[config.mk]
export PLATFORM = ihp-sg13g2
export DESIGN_NAME = e203_exu_wbck_arb
export DESIGN_NICKNAME = d
export VERILOG_FILES = /design/src/rtl/e203_exu_wbck_arb.sv
export SDC_FILE = /design/constraint.sdc
export NUM_CORES = 1
export LEC_CHECK = 0
export CAP_MARGIN = 15
export CORE_ASPECT_RATIO = 0.5
export CORE_MARGIN = 20
export CORE_UTILIZATION = 25
export CTS_CLUSTER_SIZE = 4
export DETAILED_ROUTE_END_ITERATION = 8
export DONT_BUFFER_PORTS = 1
export PLACE_DENSITY = 0.44
export SKIP_LAST_GASP = 1
export SLEW_MARGIN = 20
export SYNTH_ARGS = -nofsm -noshare
export SYNTH_HDL_FRONTEND = slang
export SYNTH_SLANG_ARGS = --single-unit
export TNS_END_PERCENT = 100
[constraint.sdc]
create_clock -name clk -period 1.15 [get_ports clk]
set_input_delay 0.23 -clock clk [delete_from_list [all_inputs] [get_ports clk]]
set_output_delay 0.23 -clock clk [all_outputs]
set_load 0.02 [all_outputs]
[src/rtl/e203_exu_wbck_arb.sv]
// ---------------------------------------------------------------------------
// e203_exu_wbck_arb
//
// Write-side front end of the general-purpose register file. Single-cycle ALU
// results go straight to the regfile write port; long-pipe (LSU/MULDIV)
// results are buffered in a small in-order FIFO and drained through the same
// port. The FIFO normally has priority, but once the ALU has waited
// STARVE_MAX cycles it is granted for one cycle.
//
// Ports:
//   clk, rst                  clock and synchronous active-high reset
//   alu_wbck_i_*              ALU result handshake {valid, ready, wdat, rdidx}
//   longp_wbck_i_*            long-pipe result handshake {valid, ready, wdat, rdidx}
//   rf_wbck_o_*               regfile write port {ena, wdat, rdidx}
//   longp_pend_o              FIFO non-empty, used by dispatch for hazard stall
// ---------------------------------------------------------------------------
module e203_exu_wbck_arb #(
  parameter int XLEN        = 32,
  parameter int RFIDX_WIDTH = 5,
  parameter int LFIFO_DEPTH = 2,
  parameter int STARVE_MAX  = 4
) (
  input  logic                   clk,
  input  logic                   rst,

  input  logic                   alu_wbck_i_valid,
  output logic                   alu_wbck_i_ready,
  input  logic [XLEN-1:0]        alu_wbck_i_wdat,
  input  logic [RFIDX_WIDTH-1:0] alu_wbck_i_rdidx,

  input  logic                   longp_wbck_i_valid,
  output logic                   longp_wbck_i_ready,
  input  logic [XLEN-1:0]        longp_wbck_i_wdat,
  input  logic [RFIDX_WIDTH-1:0] longp_wbck_i_rdidx,

  output logic                   rf_wbck_o_ena,
  output logic [XLEN-1:0]        rf_wbck_o_wdat,
  output logic [RFIDX_WIDTH-1:0] rf_wbck_o_rdidx,

  output logic                   longp_pend_o
);

  localparam int PTR_W = $clog2(LFIFO_DEPTH);
  localparam int CNT_W = PTR_W + 1;
  localparam int STV_W = $clog2(STARVE_MAX + 1);

  localparam logic [CNT_W-1:0] DEPTH_C    = CNT_W'(LFIFO_DEPTH);
  localparam logic [CNT_W-1:0] CNT_ONE_C  = CNT_W'(1);
  localparam logic [CNT_W-1:0] CNT_ZERO_C = CNT_W'(0);
  localparam logic [PTR_W-1:0] PTR_ONE_C  = PTR_W'(1);
  localparam logic [PTR_W-1:0] PTR_ZERO_C = PTR_W'(0);
  localparam logic [STV_W-1:0] STV_MAX_C  = STV_W'(STARVE_MAX);
  localparam logic [STV_W-1:0] STV_ONE_C  = STV_W'(1);
  localparam logic [STV_W-1:0] STV_ZERO_C = STV_W'(0);
  localparam logic [RFIDX_WIDTH-1:0] IDX_X0_C = RFIDX_WIDTH'(0);

  // FIFO storage (data words are not reset; validity is tracked by cnt_q)
  logic [XLEN-1:0]        fifo_dat_q [LFIFO_DEPTH];
  logic [RFIDX_WIDTH-1:0] fifo_idx_q [LFIFO_DEPTH];

  logic [PTR_W-1:0] wptr_q, wptr_d;
  logic [PTR_W-1:0] rptr_q, rptr_d;
  logic [CNT_W-1:0] cnt_q, cnt_d;
  logic [STV_W-1:0] starve_q, starve_d;

  logic                   fifo_nempty_s;
  logic                   fifo_nfull_s;
  logic                   alu_starved_s;
  logic                   fifo_sel_s;
  logic                   enq_s;
  logic                   deq_s;
  logic [RFIDX_WIDTH-1:0] sel_idx_s;
  logic [XLEN-1:0]        sel_dat_s;

  // Grant selection and output mux
  always_comb begin
    fifo_nempty_s = (cnt_q != CNT_ZERO_C);
    fifo_nfull_s  = (cnt_q < DEPTH_C);
    // ALU wins only after it has been passed over STARVE_MAX times in a row
    alu_starved_s = alu_wbck_i_valid & (starve_q == STV_MAX_C);
    fifo_sel_s    = fifo_nempty_s & ~alu_starved_s;
    // Ready is based on the registered count only, never on a same-cycle dequeue
    enq_s         = longp_wbck_i_valid & fifo_nfull_s;
    deq_s         = fifo_sel_s;

    if (fifo_sel_s) begin
      sel_idx_s = fifo_idx_q[rptr_q];
      sel_dat_s = fifo_dat_q[rptr_q];
    end else begin
      sel_idx_s = alu_wbck_i_rdidx;
      sel_dat_s = alu_wbck_i_wdat;
    end

    alu_wbck_i_ready   = ~rst & ~fifo_sel_s;
    longp_wbck_i_ready = ~rst & fifo_nfull_s;
    // x0 writes still complete the handshake/dequeue but never reach the regfile
    rf_wbck_o_ena      = ~rst & (fifo_sel_s | alu_wbck_i_valid) & (sel_idx_s != IDX_X0_C);
    rf_wbck_o_wdat     = sel_dat_s;
    rf_wbck_o_rdidx    = sel_idx_s;
    longp_pend_o       = fifo_nempty_s;
  end

  // Next-state for pointers, occupancy count and starvation counter
  always_comb begin
    wptr_d   = wptr_q;
    rptr_d   = rptr_q;
    cnt_d    = cnt_q;
    starve_d = starve_q;

    if (enq_s) begin
      wptr_d = wptr_q + PTR_ONE_C;  // power-of-two depth: natural wrap
    end else begin
      wptr_d = wptr_q;
    end

    if (deq_s) begin
      rptr_d = rptr_q + PTR_ONE_C;
    end else begin
      rptr_d = rptr_q;
    end

    case ({enq_s, deq_s})
      2'b10:   cnt_d = cnt_q + CNT_ONE_C;
      2'b01:   cnt_d = cnt_q - CNT_ONE_C;
      default: cnt_d = cnt_q;
    endcase

    // Count only cycles where a valid ALU result was passed over for the FIFO
    if (alu_wbck_i_valid & fifo_sel_s) begin
      if (starve_q == STV_MAX_C) begin
        starve_d = starve_q;
      end else begin
        starve_d = starve_q + STV_ONE_C;
      end
    end else begin
      starve_d = STV_ZERO_C;
    end
  end

  // Control state registers with synchronous reset
  always_ff @(posedge clk) begin
    if (rst) begin
      wptr_q   <= PTR_ZERO_C;
      rptr_q   <= PTR_ZERO_C;
      cnt_q    <= CNT_ZERO_C;
      starve_q <= STV_ZERO_C;
    end else begin
      wptr_q   <= wptr_d;
      rptr_q   <= rptr_d;
      cnt_q    <= cnt_d;
      starve_q <= starve_d;
    end
  end

  // FIFO entry write on enqueue
  always_ff @(posedge clk) begin
    if (enq_s & ~rst) begin
      fifo_dat_q[wptr_q] <= longp_wbck_i_wdat;
      fifo_idx_q[wptr_q] <= longp_wbck_i_rdidx;
    end else begin
      fifo_dat_q[wptr_q] <= fifo_dat_q[wptr_q];
      fifo_idx_q[wptr_q] <= fifo_idx_q[wptr_q];
    end
  end

endmodule
==> impl_metrics.py, run 1 <==
metrics = {
    "status": {
        "status": "finished with violations",
        "violations": "max-fanout violations, negative setup slack",
    },
    "placement": {
        "dpl_cell_area_sq_um": 8730,
        "portBuffers": 0,
        "gp_congestion": 0.472,
        "placedCellCount": 525,
        "post-dp-hpwl_mm": 12.2,
    },
    "critical_path": {
        "cp-start-kind": "flop",
        "cp_cell_sequence": "nor2b_2 -> a21oi_2 -> buf_2 -> buf_2 -> nor2b_1 -> nor4_2 -> buf_2",
        "cpPeakStageDelay_ns": 0.18,
        "cp_max_fo": 2,
        "cp-end-kind": "output pin",
        "cp_slowest_cell": "dfrbpq_1",
        "path_class": "flop to output pin",
        "path_common_cell": "buf_2",
        "arrival_ns": 1.18,
        "cp.required_ns": 0.92,
    },
    "logic_synthesis": {
        "synth_seq_cells": 82,
        "synth.distinct_cells": 26,
        "yosysSeqAreaShare": 0.532,
        "avgSynthCellArea_sq_um": 20.4,
        "synth_comb_area_leader": "multiplexers",
        "netlist_area_sq_um": 7550,
        "synth_commonest_cells": "dfrbpq_1 (82), a21oi_1 (76), mux2_1 (76)",
        "synthFlopType": "dfrbpq_1",
        "yosys.area.top_type": "dfrbpq_1",
        "synth_xor_area_frac": 0.00577,
        "synth_most_common_cell": "dfrbpq_1",
        "synthMuxAreaShare": 0.183,
        "ys_warn_count": 1,
        "synth-simple-area-share": 0.116,
        "syn_inst": 371,
        "synth_compound_area_frac": 0.0990,
        "synth_top_area_frac": 0.532,
        "yosys-top-cells-area": "dfrbpq_1 (53%), mux2_1 (18%), a21oi_1 (9.1%)",
    },
    "sta": {
        "worst_slew_pin_slew_ns": 0.217,
        "fin_skew_ns": 0.00403,
        "hold_viol_final": 0,
        "slew_violations": 0,
        "worst_slack_ns": -0.265,
        "max_freq_ghz": 0.707,
        "setup_viol": 39,
        "whs_ns": 0.0598,
        "tns_ns": -8.62,
        "slew_headroom": 0.914,
        "period_minus_slack_ns": 1.41,
        "period_share": 1.23,
        "grt_setup_unrepaired": "true",
        "drv_fanout": 1,
    },
    "power_and_ir_drop": {
        "switching_power_w": 0.00174,
        "sw_frac_of_total": 0.186,
        "seqPwrFrac": 0.525,
        "clockPowerShare": 0.333,
        "p_per_area_nw_per_um2": 907,
        "internal_power_w": 0.00760,
        "ir_drop_v": 0.0107,
        "p_leak_nw": 1230,
        "combPwrFrac": 0.142,
    },
    "detailed_routing": {
        "drc": 0,
        "wl_mm": 15.6,
        "drt_iter0_markers": 83,
        "ant_nets": 0,
        "vias_per_cell": 5.17,
        "vias": 2962,
        "routedWlPerCell_um": 27.3,
        "drt-pass1-iter-count": 4,
    },
    "layout": {
        "final_nets": 639,
        "synthToLayoutAreaGrowth_pct": 36.3,
        "stdcell_count": 573,
        "fin_area_sq_um": 10300,
        "fin_util": 0.358,
        "diodes": 0,
        "drive_gt1_frac": 0.237,
    },
    "clocking": {
        "clock_latency_ns": 0.30,
        "clk_path_buf_depth": 2,
        "cts_tree": "built",
        "clock-root-buffer": "buf_8",
        "clkSinkCount": 82,
        "cts_max_level": 4,
        "clk_pin_slew_ns": 0.03,
        "cts_buffers": 17,
    },
    "global_routing": {
        "globalRouteOverflowTotal": 0,
        "antenna_found_initial": 0,
        "grt_max_degree": 17,
        "grt_pass1_vias": 3149,
        "grt_use_total": 0.0454,
        "grt_pass1_wl_mm": 23.1,
    },
    "floorplan": {
        "ioPinCount": 119,
        "n_tap_cell": 0,
        "coreArea_sq_um": 28700,
        "die_w_um": 286,
        "die_h_um": 163,
        "dieArea_sq_um": 46600,
        "rows": 31,
        "start_util": 0.263,
    },
    "flow_run": {
        "drv_cap": 0,
    },
    "worst_hold_path": {
        "hold_path.class": "input pin to flop",
    },
}
==> layer usage <==
layer	GRT usage	routed length, um
Metal2	0.122	9580
Metal3	0.0662	5990
Metal4	0	60
Metal5	0	0
==> per-stage QoR <==
step           power [W]  setup slack (ns)
2_1_floorplan    0.00577            0.0247
3_3_place_gp     0.00611           -0.0876
3_5_place_dp     0.00612            -0.111
4_1_cts          0.00931            -0.280
5_1_grt          0.00974            -0.370
6_report         0.00934            -0.265
==> repair_timing <==
action                                 in CTS  in global routing
hold buffers                                1                  0
pin swaps                                   2                  3
endpoints found under the hold margin       5                  0
setup endpoints to repair                  52                 82
resized for setup                          11                 61
setup buffers                               3                 13
==> power by group through the flow <==
stage | sequential (W) | combinational, W | clock, W
2_1_floorplan | 0.00487 | 0.000900 | 0
3_3_place_gp | 0.00494 | 0.00117 | 0
3_5_place_dp | 0.00495 | 0.00117 | 0
4_1_cts | 0.00492 | 0.00120 | 0.00320
5_1_grt | 0.00496 | 0.00146 | 0.00331
6_report | 0.00491 | 0.00132 | 0.00311
==> placed cells by master, fill, tap and decap left out, types with 2 or more instances in the layout <==
master	n
tiehi	82
dfrbpq_1	81
mux2_1	76
a21oi_1	63
buf_2	43
nor2b_1	39
nor2_1	34
buf_8	30
buf_1	30
buf_16	22
inv_1	16
a21oi_2	14
nor2_2	14
buf_4	6
xnor2_1	3
nor2b_2	2
nor4_1	2
a22oi_1	2
nor3_1	2
nor3_2	2
==> worst max-delay path, delay by kind of cell (launching register included) <==
| kind | cells | cell delay [ns] |
|---|---|---|
| buffers and inverters | 3 | 0.32 |
| AO/OA/AOI/OAI | 1 | 0.08 |
| AND/OR/NAND/NOR | 3 | 0.33 |
| flip-flops | 1 | 0.18 |
==> area by class of cell <==
class,count,area [sq um]
inverter,2,10.9
clock buffer,17,749
timing repair buffer,115,1670
multi-input combinational,261,3180
sequential,82,4020
tie,82,595
fill,1818,18400
clock inverter,14,76.2
==> cells by family (layout without fill, tap and decap cells) <==
family                 Yosys count  count (layout)
AO/OA/AOI/OAI                   81              81
XOR/XNOR                         3               3
flip-flops                      82              82
multiplexers                    76              76
buffers and inverters           27             148
other                            1              82
AND/OR/NAND/NOR                101             101
==> final timing paths <==
| check | from | to | slack [ns] | cells after the start |
|---|---|---|---|---|
| worst max-delay path | starve_q[2]$_SDFFE_PP0N_ | rf_wbck_o_ena | -0.26 | 7 |
| worst min-delay path | longp_wbck_i_wdat[25] | fifo_dat_q[1][25]$_DFFE_PP_ | 0.06 | 1 |
| worst max register to register | cnt_q[1]$_SDFFE_PP0P_ | fifo_idx_q[1][4]$_DFFE_PP_ | 0.03 | 7 |
| worst min register to register | fifo_dat_q[0][6]$_DFFE_PP_ | fifo_dat_q[0][6]$_DFFE_PP_ | 0.31 | 1 |
==> state kept, by name, summed over array words and instances (netlist names), named ones only <==
register / cells
wptr_q: 1
fifo_idx_q: 10
fifo_dat_q: 64
rptr_q: 1
cnt_q: 2
starve_q: 3
No activity file was read; power rests on OpenSTA's default activity.
==> run 2, diff against run 1 <==
--- a/config.mk
+++ b/config.mk
@@ -13,7 +13,6 @@
 export DETAILED_ROUTE_END_ITERATION = 8
 export DONT_BUFFER_PORTS = 1
 export PLACE_DENSITY = 0.44
-export SKIP_LAST_GASP = 1
 export SLEW_MARGIN = 20
 export SYNTH_ARGS = -nofsm -noshare
 export SYNTH_HDL_FRONTEND = slang
==> run 2 against run 1 <==
Against the previous run: the run still ends with max-fanout violations, negative setup slack unresolved; utilization did not move; cell count fell by 0.35%; routed wire length fell by 0.23%; critical path type unchanged.
==> impl_metrics.py, run 2 (same netlist as run 1, synthesis figures left out) <==
metrics = {
    "layout": {
        "synthToLayoutAreaGrowth_pct": 36.3,
        "fin_util": 0.358,
        "regArea_sq_um": 4020,
        "drive_gt1_frac": 0.238,
        "layout_common_cells": "tiehi (82), dfrbpq_1 (81), mux2_1 (76), a21oi_1 (63), buf_2 (42)",
        "multiInputGateArea_sq_um": 3180,
        "diodes": 0,
        "reg.largest.list": "fifo_dat_q (64), fifo_idx_q (10), starve_q (3)",
        "regMostFlops": "fifo_dat_q",
        "largest_reg_flops": 64,
        "fillers": 1819,
        "final_nets": 637,
        "layout_commonest_cell": "tiehi",
        "stdcell_count": 571,
    },
    "sta": {
        "slew_headroom": 0.914,
        "period_share": 1.23,
        "fin_skew_ns": 0.00405,
        "hold_viol_final": 0,
        "max_freq_ghz": 0.707,
        "drv_fanout": 1,
        "worst_slew_pin_slew_ns": 0.217,
        "whs_ns": 0.0596,
        "worst_slack_ns": -0.264,
        "grt_setup_unrepaired": "true",
        "setup_viol": 39,
        "period_minus_slack_ns": 1.41,
        "slew_violations": 0,
        "tns_ns": -8.61,
    },
    "floorplan": {
        "ioPinCount": 119,
        "rows": 31,
        "dieArea_sq_um": 46600,
        "die_w_um": 286,
        "coreArea_sq_um": 28700,
        "n_tap_cell": 0,
        "die_h_um": 163,
        "start_util": 0.263,
    },
    "power_and_ir_drop": {
        "ir_drop_v": 0.0107,
        "p_leak_nw": 1230,
        "p_per_area_nw_per_um2": 908,
        "finalPower_w": 0.00934,
    },
    "worst_hold_path": {
        "hold_path.class": "input pin to flop",
        "whs_path_depth": 1,
        "hold_start": "longp_wbck_i_wdat[25]",
        "worstHoldEndpoint": "fifo_dat_q[1][25]$_DFFE_PP_",
    },
    "detailed_routing": {
        "drc": 0,
        "drt_iter0_markers": 81,
        "routedWlPerCell_um": 27.3,
        "ant_nets": 0,
        "vias": 2963,
        "vias_per_cell": 5.19,
        "wl_metal3_mm": 6.00,
        "metal2_length_mm": 9.53,
        "dr_wl_metal4_um": 60,
        "wl_mm": 15.6,
        "drt-pass1-iter-count": 4,
    },
    "critical_path": {
        "cp_max_fo": 2,
        "path_common_cell": "buf_2",
        "r2r-start": "cnt_q[1]$_SDFFE_PP0P_",
        "path_class": "flop to output pin",
        "crit_buf_inv": 3,
        "arrival_ns": 1.18,
        "cp_slowest_cell": "dfrbpq_1",
        "cp.required_ns": 0.92,
        "cp_cell_sequence": "nor2b_2 -> a21oi_2 -> buf_2 -> buf_2 -> nor2b_1 -> nor4_2 -> buf_2",
        "worstRegToRegCells": 7,
        "critPathTopFamily": "simple AND/OR/NAND/NOR gates",
        "cp.depth": 7,
        "cp-end-kind": "output pin",
        "cp-start-kind": "flop",
        "rrSetupSlack_ns": 0.03,
        "cpPeakStageDelay_ns": 0.18,
        "r2r-end": "fifo_idx_q[1][4]$_DFFE_PP_",
    },
    "global_routing": {
        "grt_max_degree": 17,
        "grt_use_total": 0.0454,
        "grt_pass1_vias": 3148,
        "grt_pass1_wl_mm": 23.1,
        "globalRouteOverflowTotal": 0,
        "antenna_found_initial": 0,
    },
    "clocking": {
        "clk_path_buf_depth": 2,
        "clock-root-buffer": "buf_8",
        "cts_buffers": 17,
        "clkSinkCount": 82,
        "clock_latency_ns": 0.30,
        "cts_max_level": 4,
        "cts_tree": "built",
        "clk_pin_slew_ns": 0.03,
    },
    "status": {
        "violations": "max-fanout violations, negative setup slack",
        "status": "finished with violations",
    },
    "placement": {
        "gp_congestion": 0.472,
        "post-dp-hpwl_mm": 12.2,
        "portBuffers": 0,
        "placedCellCount": 525,
    },
    "flow_run": {
        "drv_cap": 0,
    },
}
run 2: changes by cell type in the layout (fill, tap and decap cells not counted):
cell   delta
buf_1     -2
buf_2     -1
buf_8     +1
run 2: area by class of cell:
| cell class | count | share of cell area |
|---|---|---|
| tie cells | 82 | 0.0578 |
| flip-flops and latches | 82 | 0.390 |
| clock inverters | 14 | 0.00740 |
| repair buffers | 113 | 0.162 |
| multi-input cells | 261 | 0.308 |
| inverters | 2 | 0.00106 |
| clock buffers | 17 | 0.0728 |
run 2: layer usage:
layer | part of all wire | vias to the layer above | global-route usage
Metal5 | 0 | - | 0
Metal3 | 0.38 | 12 | 0.0660
Metal2 | 0.61 | 1289 | 0.122
Metal1 | - | 1662 | -
Metal4 | 0.0038 | 0 | 0
run 2: metrics by stage:
step / instance area, sq um / setup slack [ns]
floorplan: 8140 / 0.0247
global placement: 8730 / -0.0876
detailed placement: 8730 / -0.111
CTS: 9670 / -0.280
global route: 10300 / -0.370
finish: 10300 / -0.264
run 2: worst max-delay path by stage:
| stage | startpoint | slack [ns] | to |
|---|---|---|---|
| after floorplan | alu_wbck_i_valid | 0.02 | rf_wbck_o_ena |
| after global placement | alu_wbck_i_valid | -0.09 | rf_wbck_o_wdat[25] |
| after detailed placement | alu_wbck_i_valid | -0.11 | rf_wbck_o_wdat[25] |
| after CTS | starve_q[2]$_SDFFE_PP0N_ | -0.28 | rf_wbck_o_wdat[25] |
| after global routing | starve_q[2]$_SDFFE_PP0N_ | -0.37 | rf_wbck_o_ena |
| final | starve_q[2]$_SDFFE_PP0N_ | -0.26 | rf_wbck_o_ena |
run 2: what timing repair did:
| item | 4_1_cts | 5_1_grt |
|---|---|---|
| hold buffers | 1 | 0 |
| setup endpoints to repair | 52 | 82 |
| setup buffers | 3 | 11 |
| pin swaps | 2 | 3 |
| resized for setup | 12 | 60 |
| hold endpoints to repair | 5 | 0 |
run 2: power by group:
group          switching (W)  internal [W]  total, W
Clock               0.000991       0.00212   0.00311
Combinational       0.000531      0.000793   0.00132
Sequential          0.000216       0.00469   0.00491
Total                0.00174       0.00760   0.00934
==> run 3, diff against run 2 <==
--- a/config.mk
+++ b/config.mk
@@ -8,11 +8,11 @@
 export CAP_MARGIN = 15
 export CORE_ASPECT_RATIO = 0.5
 export CORE_MARGIN = 20
-export CORE_UTILIZATION = 25
+export CORE_UTILIZATION = 57
 export CTS_CLUSTER_SIZE = 4
 export DETAILED_ROUTE_END_ITERATION = 8
 export DONT_BUFFER_PORTS = 1
-export PLACE_DENSITY = 0.44
+export PLACE_DENSITY = 0.81
 export SLEW_MARGIN = 20
 export SYNTH_ARGS = -nofsm -noshare
 export SYNTH_HDL_FRONTEND = slang
==> run 3 against run 2 <==
Against the previous run: highest routed layer unchanged; critical endpoint is now rf_wbck_o_wdat[9]; sequential power is 0.8% higher; largest cell class unchanged; global-route usage grew 4.1 points; worst setup slack got worse by 0.035 ns; the run still ends with max-fanout violations, negative setup slack unresolved; routed wire length grew 6.0%; total power increased by 0.71%; critical path depth unchanged; critical path type unchanged; register-to-register slack barely moved.
==> impl_metrics.py, run 3 (same netlist as run 1, synthesis figures left out) <==
metrics = {
    "critical_path": {
        "arrival_ns": 1.22,
        "cp.required_ns": 0.92,
        "cp-end-kind": "output pin",
        "r2r-end": "fifo_dat_q[0][1]$_DFFE_PP_",
        "worstRegToRegCells": 6,
        "r2r-start": "cnt_q[1]$_SDFFE_PP0P_",
        "path_class": "flop to output pin",
        "cp-start-kind": "flop",
        "rrSetupSlack_ns": 0.04,
        "cp_max_fo": 7,
    },
    "floorplan": {
        "rows": 20,
        "coreArea_sq_um": 12300,
        "start_util": 0.616,
        "n_tap_cell": 0,
        "ioPinCount": 119,
        "die_h_um": 121,
        "dieArea_sq_um": 24600,
        "die_w_um": 203,
    },
    "global_routing": {
        "antenna_found_initial": 0,
        "globalRouteOverflowTotal": 0,
        "grt_pass1_vias": 3285,
        "grt_max_degree": 17,
        "grt_pass1_wl_mm": 23.7,
        "grt_use_total": 0.0861,
    },
    "layout": {
        "synthToLayoutAreaGrowth_pct": 35.0,
        "diodes": 0,
        "drive_gt1_frac": 0.253,
        "regMostFlops": "fifo_dat_q",
        "fin_util": 0.832,
        "layout_commonest_cell": "tiehi",
        "reg.largest.list": "fifo_dat_q (64), fifo_idx_q (10), starve_q (3)",
        "layout_common_cells": "tiehi (82), dfrbpq_1 (78), mux2_1 (76), a21oi_1 (57), nor2b_1 (38)",
        "largest_reg_flops": 64,
        "final_nets": 619,
    },
    "detailed_routing": {
        "vias": 3165,
        "wl_mm": 16.5,
        "ant_nets": 0,
        "drt_iter0_markers": 164,
        "routedWlPerCell_um": 29.9,
        "drt-pass1-iter-count": 4,
        "drc": 0,
        "vias_per_cell": 5.72,
    },
    "clocking": {
        "clock-root-buffer": "buf_8",
        "cts_buffers": 17,
        "clkSinkCount": 82,
        "clock_latency_ns": 0.29,
        "clk_pin_slew_ns": 0.03,
        "clk_path_buf_depth": 2,
        "cts_max_level": 4,
        "cts_tree": "built",
    },
    "sta": {
        "hold_viol_final": 0,
        "slew_headroom": 0.916,
        "worst_slew_pin_slew_ns": 0.210,
        "drv_fanout": 1,
        "setup_viol": 39,
        "period_share": 1.26,
        "slew_violations": 0,
        "period_minus_slack_ns": 1.45,
        "worst_slack_ns": -0.299,
        "max_freq_ghz": 0.690,
        "fin_skew_ns": 0.00483,
        "grt_setup_unrepaired": "true",
    },
    "worst_hold_path": {
        "hold_path.class": "input pin to flop",
        "worstHoldEndpoint": "fifo_dat_q[0][30]$_DFFE_PP_",
        "hold_start": "longp_wbck_i_wdat[30]",
        "whs_path_depth": 1,
    },
    "placement": {
        "dp_slack_ns": -0.0604,
        "post-dp-hpwl_mm": 11.9,
        "gp_congestion": 0.599,
        "portBuffers": 0,
    },
    "status": {
        "violations": "max-fanout violations, negative setup slack",
        "status": "finished with violations",
    },
    "power_and_ir_drop": {
        "ir_drop_v": 0.00962,
        "p_per_area_nw_per_um2": 923,
        "p_leak_nw": 233,
    },
    "flow_run": {
        "drv_cap": 0,
    },
}
[run 3: cell count changes in the layout (fill, tap and decap cells not counted), moves of 3 or more]
cell	before	now
a21oi_2	14	20
buf_4	6	3
buf_2	42	34
dfrbpq_1	81	78
a21oi_1	63	57
nor2_2	14	18
nor2_1	34	30
dfrbpq_2	1	4
buf_1	28	20
[run 3: metal layers]
layer	GRT usage	up-vias	wire [um]
Metal5	0	-	0
Metal4	0.000379	0	438
Metal3	0.125	88	6330
Metal2	0.235	1454	9750
Metal1	-	1623	-
[run 3: area by class of cell]
type / instances / area (sq um)
Clock inverter: 14 / 76.2
Sequential cell: 82 / 4020
Timing Repair Buffer: 95 / 1520
Clock buffer: 17 / 749
Tie cell: 82 / 595
Inverter: 2 / 10.9
Multi-Input combinational cell: 261 / 3230
Fill cell: 414 / 2070
[run 3: per-stage QoR]
| step | setup TNS [ns] | cells | instance area [sq um] | hold slack (ns) | total power [W] |
|---|---|---|---|---|---|
| 2_1_floorplan | 0 | 452 | 8140 | 0.287 | 0.00577 |
| 3_3_place_gp | -0.0342 | 516 | 8600 | 0.292 | 0.00602 |
| 3_5_place_dp | -0.318 | 516 | 8600 | 0.295 | 0.00611 |
| 4_1_cts | -9.36 | 550 | 9950 | 0.0461 | 0.00932 |
| 5_1_grt | -11.54 | 553 | 10200 | 0.0358 | 0.00970 |
| 6_report | -8.41 | 553 | 10200 | 0.0646 | 0.00941 |
[run 3: worst max-delay path by stage]
stage | cells past startpoint | start | endpoint | slack, ns
floorplan | 5 | alu_wbck_i_valid | rf_wbck_o_ena | 0.02
global placement | 7 | alu_wbck_i_valid | rf_wbck_o_wdat[16] | -0.01
detailed placement | 7 | alu_wbck_i_valid | rf_wbck_o_wdat[16] | -0.06
CTS | 7 | starve_q[2]$_SDFFE_PP0N_ | rf_wbck_o_wdat[31] | -0.26
global route | 7 | starve_q[2]$_SDFFE_PP0N_ | rf_wbck_o_wdat[9] | -0.37
finish | 7 | starve_q[2]$_SDFFE_PP0N_ | rf_wbck_o_wdat[9] | -0.30
[run 3: power breakdown]
| part | switching [W] | total [W] | internal (W) |
|---|---|---|---|
| clock network | 0.000951 | 0.00307 | 0.00212 |
| registers | 0.000253 | 0.00495 | 0.00470 |
| logic | 0.000597 | 0.00139 | 0.000796 |
[run 3: critical path: stages, from the launching register on]
cell      delay (ns)
dfrbpq_2        0.18
nor2b_2         0.09
a21oi_2         0.13
buf_8           0.14
buf_8           0.09
nor2_1          0.04
a21oi_1         0.11
buf_2           0.14
[run 3: timing repair]
action | CTS | global route
endpoints found under the setup margin | 40 | 62
hold buffers | 1 | 0
pin swaps | 1 | 2
setup buffers | 2 | 3
gates resized for setup | 63 | 31
hold endpoints to repair | 5 | 0
